File: config.mk
export PLATFORM = ihp-sg13g2
export DESIGN_NAME = dmem_mailbox_flat
export DESIGN_NICKNAME = d
export VERILOG_FILES = /design/src/rtl/dmem_pkg.sv /design/src/rtl/dmem_mailbox_if.sv /design/src/rtl/dmem_ram.sv /design/src/rtl/dmem_mailbox.sv /design/src/flat_wrapper.sv
export SDC_FILE = /design/constraint.sdc
export NUM_CORES = 2
export LEC_CHECK = 0
export BUFFER_PORTS_ARGS = -buffer_cell sg13g2_buf_2
export CORE_MARGIN = 20
export CORE_UTILIZATION = 45
export DETAILED_ROUTE_END_ITERATION = 10
export GPL_ROUTABILITY_DRIVEN = 0
export PLACE_DENSITY = 0.74
export SYNTH_ARGS = -nofsm -noshare
export SYNTH_HDL_FRONTEND = slang
export SYNTH_SLANG_ARGS = --single-unit
File: constraint.sdc
create_clock -name clk -period 1.9 [get_ports clk]
set_input_delay 0.38 -clock clk [delete_from_list [all_inputs] [get_ports clk]]
set_output_delay 0.38 -clock clk [all_outputs]
set_load 0.005 [all_outputs]
File: src/rtl/dmem_pkg.sv
`default_nettype none
// ============================================================================
// Module  : dmem_pkg
// Brief   : Shared state encoding, default mailbox constants, word-index helper
// Revision: 1.0
// ============================================================================
package dmem_pkg;

    typedef enum logic [1:0] {
        ST_RUN     = 2'd0,
        ST_PASS    = 2'd1,
        ST_FAIL    = 2'd2,
        ST_TIMEOUT = 2'd3
    } state_e;

    localparam logic [31:0] DEF_PASS_ADDR      = 32'd100;
    localparam logic [31:0] DEF_EXPECT_VAL     = 32'd25;
    localparam int          DEF_TIMEOUT_CYCLES = 1000;

    // Byte address to word index; callers truncate to their RAM address width.
    function automatic logic [29:0] word_index(input logic [31:0] adr);
        return adr[31:2];
    endfunction

endpackage
`default_nettype wire

File: src/rtl/dmem_mailbox_if.sv
`default_nettype none
// ============================================================================
// Module  : dmem_mailbox_if
// Brief   : Core data-port bus between the processor and the data memory
// Revision: 1.0
// ============================================================================
interface dmem_mailbox_if;
    logic        MemWrite;
    logic [31:0] DataAdr;
    logic [31:0] WriteData;
    logic [31:0] ReadData;

    modport master (
        output MemWrite,
        output DataAdr,
        output WriteData,
        input  ReadData
    );

    modport slave (
        input  MemWrite,
        input  DataAdr,
        input  WriteData,
        output ReadData
    );
endinterface
`default_nettype wire

File: src/rtl/dmem_ram.sv
`default_nettype none
// ============================================================================
// Module  : dmem_ram
// Brief   : DEPTH x 32 RAM, synchronous write, asynchronous read, addr-valid gate
// Revision: 1.0
// ============================================================================
module dmem_ram #(
    parameter int DEPTH = 64,
    parameter int AW    = $clog2(DEPTH)
) (
    input  wire logic          clk,
    input  wire logic          we,
    input  wire logic          addr_valid,
    input  wire logic [AW-1:0] addr,
    input  wire logic [31:0]   wdata,
    output logic      [31:0]   rdata
);

    logic [31:0] mem_q [DEPTH];

    // Contents are intentionally not reset so program images survive reset.
    always_ff @(posedge clk) begin
        if (we && addr_valid) begin
            mem_q[addr] <= wdata;
        end
    end

    always_comb begin
        rdata = 32'd0;
        if (addr_valid) begin
            rdata = mem_q[addr];
        end
    end

endmodule
`default_nettype wire

File: src/rtl/dmem_mailbox.sv
`default_nettype none
// ============================================================================
// Module  : dmem_mailbox
// Brief   : Data memory with test mailbox, watchdog and run status.
//           Optional DMEM_MISALIGN_TRAP_EN turns misaligned RUN stores into FAIL.
// Revision: 1.0
// ============================================================================
module dmem_mailbox
    import dmem_pkg::*;
#(
    parameter int          DEPTH          = 64,
    parameter logic [31:0] PASS_ADDR      = DEF_PASS_ADDR,
    parameter logic [31:0] EXPECT_VAL     = DEF_EXPECT_VAL,
    parameter int          TIMEOUT_CYCLES = DEF_TIMEOUT_CYCLES,
    parameter int          CNT_W          = 16
) (
    input  wire logic             clk,
    input  wire logic             reset,
    dmem_mailbox_if.slave         bus,
    output logic                  done,
    output logic                  pass,
    output logic                  fail,
    output logic                  timeout,
    output logic [31:0]           result,
    output logic [CNT_W-1:0]      store_cnt,
    output logic [CNT_W-1:0]      cycle_cnt,
    output logic                  oor_err
);

    localparam int                AW        = $clog2(DEPTH);
    localparam logic [31:0]       RANGE_END = 32'(DEPTH * 4);
    localparam logic [CNT_W-1:0]  LAST_CYC  = CNT_W'(TIMEOUT_CYCLES - 1);

    state_e            state_q,     state_d;
    logic              pass_q,      pass_d;
    logic              fail_q,      fail_d;
    logic              timeout_q,   timeout_d;
    logic              oor_err_q,   oor_err_d;
    logic [31:0]       result_q,    result_d;
    logic [CNT_W-1:0]  store_cnt_q, store_cnt_d;
    logic [CNT_W-1:0]  cycle_cnt_q, cycle_cnt_d;

    logic              in_range;
    logic              misalign;
    logic              ram_we;
    logic [AW-1:0]     word_idx;

    assign in_range = (bus.DataAdr < RANGE_END);
    assign word_idx = AW'(word_index(bus.DataAdr));

`ifdef DMEM_MISALIGN_TRAP_EN
    assign misalign = bus.MemWrite && (bus.DataAdr[1:0] != 2'b00) && (state_q == ST_RUN);
`else
    assign misalign = 1'b0;
`endif

    assign ram_we = bus.MemWrite && !misalign;

    dmem_ram #(
        .DEPTH (DEPTH),
        .AW    (AW)
    ) u_ram (
        .clk        (clk),
        .we         (ram_we),
        .addr_valid (in_range),
        .addr       (word_idx),
        .wdata      (bus.WriteData),
        .rdata      (bus.ReadData)
    );

    always_comb begin
        state_d     = state_q;
        result_d    = result_q;
        store_cnt_d = store_cnt_q;
        cycle_cnt_d = cycle_cnt_q;
        oor_err_d   = oor_err_q | (bus.MemWrite & ~in_range);

        if (state_q == ST_RUN) begin
            cycle_cnt_d = cycle_cnt_q + 1'b1;
            if (bus.MemWrite && (store_cnt_q != '1)) begin
                store_cnt_d = store_cnt_q + 1'b1;
            end

            // Mailbox store outranks watchdog expiry in the same cycle.
            if (misalign) begin
                state_d  = ST_FAIL;
                result_d = bus.DataAdr;
            end else if (bus.MemWrite && (bus.DataAdr == PASS_ADDR)) begin
                result_d = bus.WriteData;
                state_d  = (bus.WriteData == EXPECT_VAL) ? ST_PASS : ST_FAIL;
            end else if (cycle_cnt_q == LAST_CYC) begin
                state_d = ST_TIMEOUT;
            end
        end

        pass_d    = (state_d == ST_PASS);
        fail_d    = (state_d == ST_FAIL);
        timeout_d = (state_d == ST_TIMEOUT);
    end

    always_ff @(posedge clk) begin
        if (reset) begin
            state_q     <= ST_RUN;
            pass_q      <= 1'b0;
            fail_q      <= 1'b0;
            timeout_q   <= 1'b0;
            oor_err_q   <= 1'b0;
            result_q    <= 32'd0;
            store_cnt_q <= '0;
            cycle_cnt_q <= '0;
        end else begin
            state_q     <= state_d;
            pass_q      <= pass_d;
            fail_q      <= fail_d;
            timeout_q   <= timeout_d;
            oor_err_q   <= oor_err_d;
            result_q    <= result_d;
            store_cnt_q <= store_cnt_d;
            cycle_cnt_q <= cycle_cnt_d;
        end
    end

    assign pass      = pass_q;
    assign fail      = fail_q;
    assign timeout   = timeout_q;
    assign done      = pass_q | fail_q | timeout_q;
    assign oor_err   = oor_err_q;
    assign result    = result_q;
    assign store_cnt = store_cnt_q;
    assign cycle_cnt = cycle_cnt_q;

endmodule
`default_nettype wire

File: src/flat_wrapper.sv
// flat-port wrapper written by rule: the top's interface ports become plain ports
module dmem_mailbox_flat import dmem_pkg::*;
#(
    parameter int          DEPTH          = 64,
    parameter logic [31:0] PASS_ADDR      = DEF_PASS_ADDR,
    parameter logic [31:0] EXPECT_VAL     = DEF_EXPECT_VAL,
    parameter int          TIMEOUT_CYCLES = DEF_TIMEOUT_CYCLES,
    parameter int          CNT_W          = 16
)
  (clk, reset, done, pass, fail, timeout, result, store_cnt, cycle_cnt, oor_err, bus_MemWrite, bus_DataAdr, bus_WriteData, bus_ReadData);
  dmem_mailbox_if bus_i ();
  input  wire logic clk;
  input  wire logic reset;
  output logic done;
  output logic pass;
  output logic fail;
  output logic timeout;
  output logic [31:0] result;
  output logic [CNT_W-1:0] store_cnt;
  output logic [CNT_W-1:0] cycle_cnt;
  output logic oor_err;
  input wire logic [$bits(bus_i.MemWrite)-1:0] bus_MemWrite;
  input wire logic [$bits(bus_i.DataAdr)-1:0] bus_DataAdr;
  input wire logic [$bits(bus_i.WriteData)-1:0] bus_WriteData;
  output wire logic [$bits(bus_i.ReadData)-1:0] bus_ReadData;
  assign bus_i.MemWrite = bus_MemWrite;
  assign bus_i.DataAdr = bus_DataAdr;
  assign bus_i.WriteData = bus_WriteData;
  assign bus_ReadData = bus_i.ReadData;
  dmem_mailbox #(.DEPTH(DEPTH), .PASS_ADDR(PASS_ADDR), .EXPECT_VAL(EXPECT_VAL), .TIMEOUT_CYCLES(TIMEOUT_CYCLES), .CNT_W(CNT_W)) u_core (.clk(clk), .reset(reset), .bus(bus_i), .done(done), .pass(pass), .fail(fail), .timeout(timeout), .result(result), .store_cnt(store_cnt), .cycle_cnt(cycle_cnt), .oor_err(oor_err));
endmodule
==> results.toml <==
[status]
status = "finished, violations left"
violations = "fanout limit, setup timing"

[flow_run]
maxCapViolCount = 0

[placement]
place.port_buffers = 167
place_hpwl_um = 365000
dp.cells = 10500
placed_area_um2 = 215000

[critical_path]
critPathKind = "in -> out"
path_cells = "buf_16 -> buf_16 -> buf_16 -> buf_16 -> buf_16 -> buf_8 -> mux2_1 -> a221oi_1 -> o21ai_1 -> a221oi_1 -> a21oi_2 -> buf_2"
crit_top_cell = "buf_16"
crit_family = "compound AO/OA/AOI/OAI gates"
crit_slowest_cell = "a221oi_1"
cp-start-kind = "input pin"
crit_path_max_incr_delay_ns = 0.35
required_ns = 1.52
cp.arrival_ns = 2.05
endpoint_kind = "primary output"
path_buf_inv = 7
reg2reg_slack_ns = 0.36
crit_fanout = 8

[cts]
htree_levels = 6
clock-sinks = 2118
path_clk_slew_ns = 0.02
numCtsBuffers = 346
clock-root-buffer = "buf_16"
cts_tree = "done"
clk_latency_ns = 0.46
clk_path_buf_depth = 4

[detailed_routing]
wl_um = 478000
antenna_left = 0
drtPass1Iterations = 5
route.detailed.wl_per_inst_um = 43.7
vias = 71200
viasPerCell = 6.50
wl_metal3_um = 212000
wl_metal4_um = 27600
drc = 0
wirelength_metal2_um = 238000
drtIter0Drc = 5356

[floorplan]
die_x_um = 683
rows = 169
io_pins = 168
start_util = 0.453
die_h_um = 683
nWellTaps = 0
dieArea_um2 = 466000
core_area_um2 = 410000

[synthesis]
synth_cell_types = 40
netlist.area_leader.share = 0.558
synth_top_area_cell = "dfrbpq_1"
ys_seq_area_frac = 0.558
synth_area_leaders = "dfrbpq_1 56%, mux2_1 24%, buf_8 3.1%"
synthTopCellsByCount = "2446 x mux2_1, 2118 x dfrbpq_1, 347 x a22oi_1, 301 x buf_1, 245 x buf_8"
synth_most_common_cell = "mux2_1"
synth-main-ff-cell = "dfrbpq_1"
syn_inst = 7322
ys_seq_elements = 2118
synth_warnings = 1
syn_avg_cell_area_um2 = 25.4
synth_area_um2 = 186000

[power_and_ir_drop]
ir_worst_vdd_mv = 15.6
power_density_nw_per_um2 = 455
leakagePower_nw = 13000

[timing]
max_freq_mhz = 412
hold_viol_final = 0
rsz0062_at_grt = "yes"
slew_viol_final = 0
finalSetupViolations = 32
holdWs_ns = 0.201
min_period_ns = 2.43
worstMarginPinSlew_ns = 0.407
setup_ws_ns = -0.530
drv_fanout = 1
maxSlewHeadroom = 0.838
worst_clock_skew_ns = 0.0112
post-route-period-util = 1.28

[final_layout]
area_growth_pct = 27.3
design_area_um2 = 237000
drive_above_1_share = 0.171
layout.nets = 11000
fin_cells = 11000
multi_input_area_um2 = 68200
final-seq-area_um2 = 104000
fillers = 19300
final_core_util = 0.577

[grt]
overflow = 0
grt_max_degree = 17
grt_first_pass_wirelength_um = 667000
antenna_found_initial = 6
grt_pass1_vias = 73600
grt_usage = 0.128

[min_path]
min_path_type = "in -> reg"
[timing repair]
item	4_1_cts	5_1_grt
hold buffers	0	2
pin swaps	192	159
hold endpoints to repair	0	2
resized for setup	354	121
setup buffers	84	54
endpoints found under the setup margin	47	55
gates cloned	0	0
[per-stage QoR]
step	setup WS, ns	total power [mW]	TNS (ns)
floorplan	0.0407	63.1	0
global placement	-0.989	64.7	-597.87
detailed placement	-0.979	64.8	-646.37
CTS	-0.588	107	-15.26
global route	-0.702	109	-18.67
finish	-0.530	108	-13.97
[cells in the final DEF (no fill, tap or decap), types with 9 or more instances in the layout]
master	instances
mux2_1	2439
tiehi	2118
dfrbpq_1	2111
buf_1	736
buf_16	573
buf_8	477
buf_2	425
a22oi_1	347
buf_4	190
a221oi_1	185
o21ai_1	181
mux4_1	149
nand2_1	144
a21oi_1	141
nor2_1	111
nand2b_1	79
nor2_2	67
nand3_1	66
a21oi_2	59
a21o_1	54
and2_1	52
nor2b_1	28
nand4_1	23
xor2_1	18
and4_1	17
nor4_2	14
nor3_1	13
nor4_1	12
or2_1	12
xnor2_1	12
nor3_2	10
and3_1	10
inv_1	9
and4_2	9
[routing by layer]
layer   part of all wire  track usage
Metal2              0.50        0.301
Metal3              0.44        0.208
Metal5            0.0018     0.000569
Metal4             0.058      0.00967
[flip-flops by register name (all words and copies together) (netlist names)]
name,cells
u_core.u_ram.mem_q,2048
u_core.result,32
u_core.cycle_cnt,16
u_core.store_cnt,16
u_core.state_q,2
u_core.fail,1
u_core.oor_err,1
u_core.pass,1
u_core.timeout,1
[kinds of logic (layout without fill, tap and decap cells)]
kind of cell              count (synthesis)  in the layout  share of synthesized area
xor gates and xnor gates                 30             30                    0.00234
other                                     1           2121                  0.0000390
muxes                                  2595           2595                      0.269
AOI/OAI and AO/OA                       969            969                     0.0571
buffers and inverters                   903           2416                     0.0781
and+or+nand+nor                         706            706                     0.0350
DFF                                    2118           2118                      0.558
[final cells by class]
| type | instances | share of cell area |
|---|---|---|
| repair buffers | 2030 | 0.137 |
| inverters | 12 | 0.000376 |
| clock buffers | 373 | 0.0715 |
| diodes | 3 | 0.0000690 |
| tie cells | 2118 | 0.0650 |
| flip-flops and latches | 2118 | 0.439 |
| clock inverters | 1 | 0.0000307 |
| multi-input cells | 4300 | 0.288 |
[power by group]
group          switching [mW]  internal, mW  total (mW)
clock                    14.3          28.6        42.8
sequential            0.00983          60.4        60.4
combinational            2.66          1.84        4.50
total                    16.9          90.8         108
[tightest hold or removal path, cell delays in order]
cell and delay, ns:
buf_2 0.13, nand2_1 0.05, a21oi_1 0.05
[worst paths after layout]
kind	start	to	cells after the start
worst max-delay path	bus_DataAdr[2]	bus_ReadData[10]	12
worst min-delay path	bus_WriteData[0]	u_core.result[0]$_SDFFE_PP0P_	3
worst max register to register	u_core.state_q[0]$_SDFF_PP0_	u_core.result[26]$_SDFFE_PP0P_	9
worst min register to register	u_core.oor_err$_SDFF_PP0_	u_core.oor_err$_SDFF_PP0_	2
(Power assumes the default switching activity.)
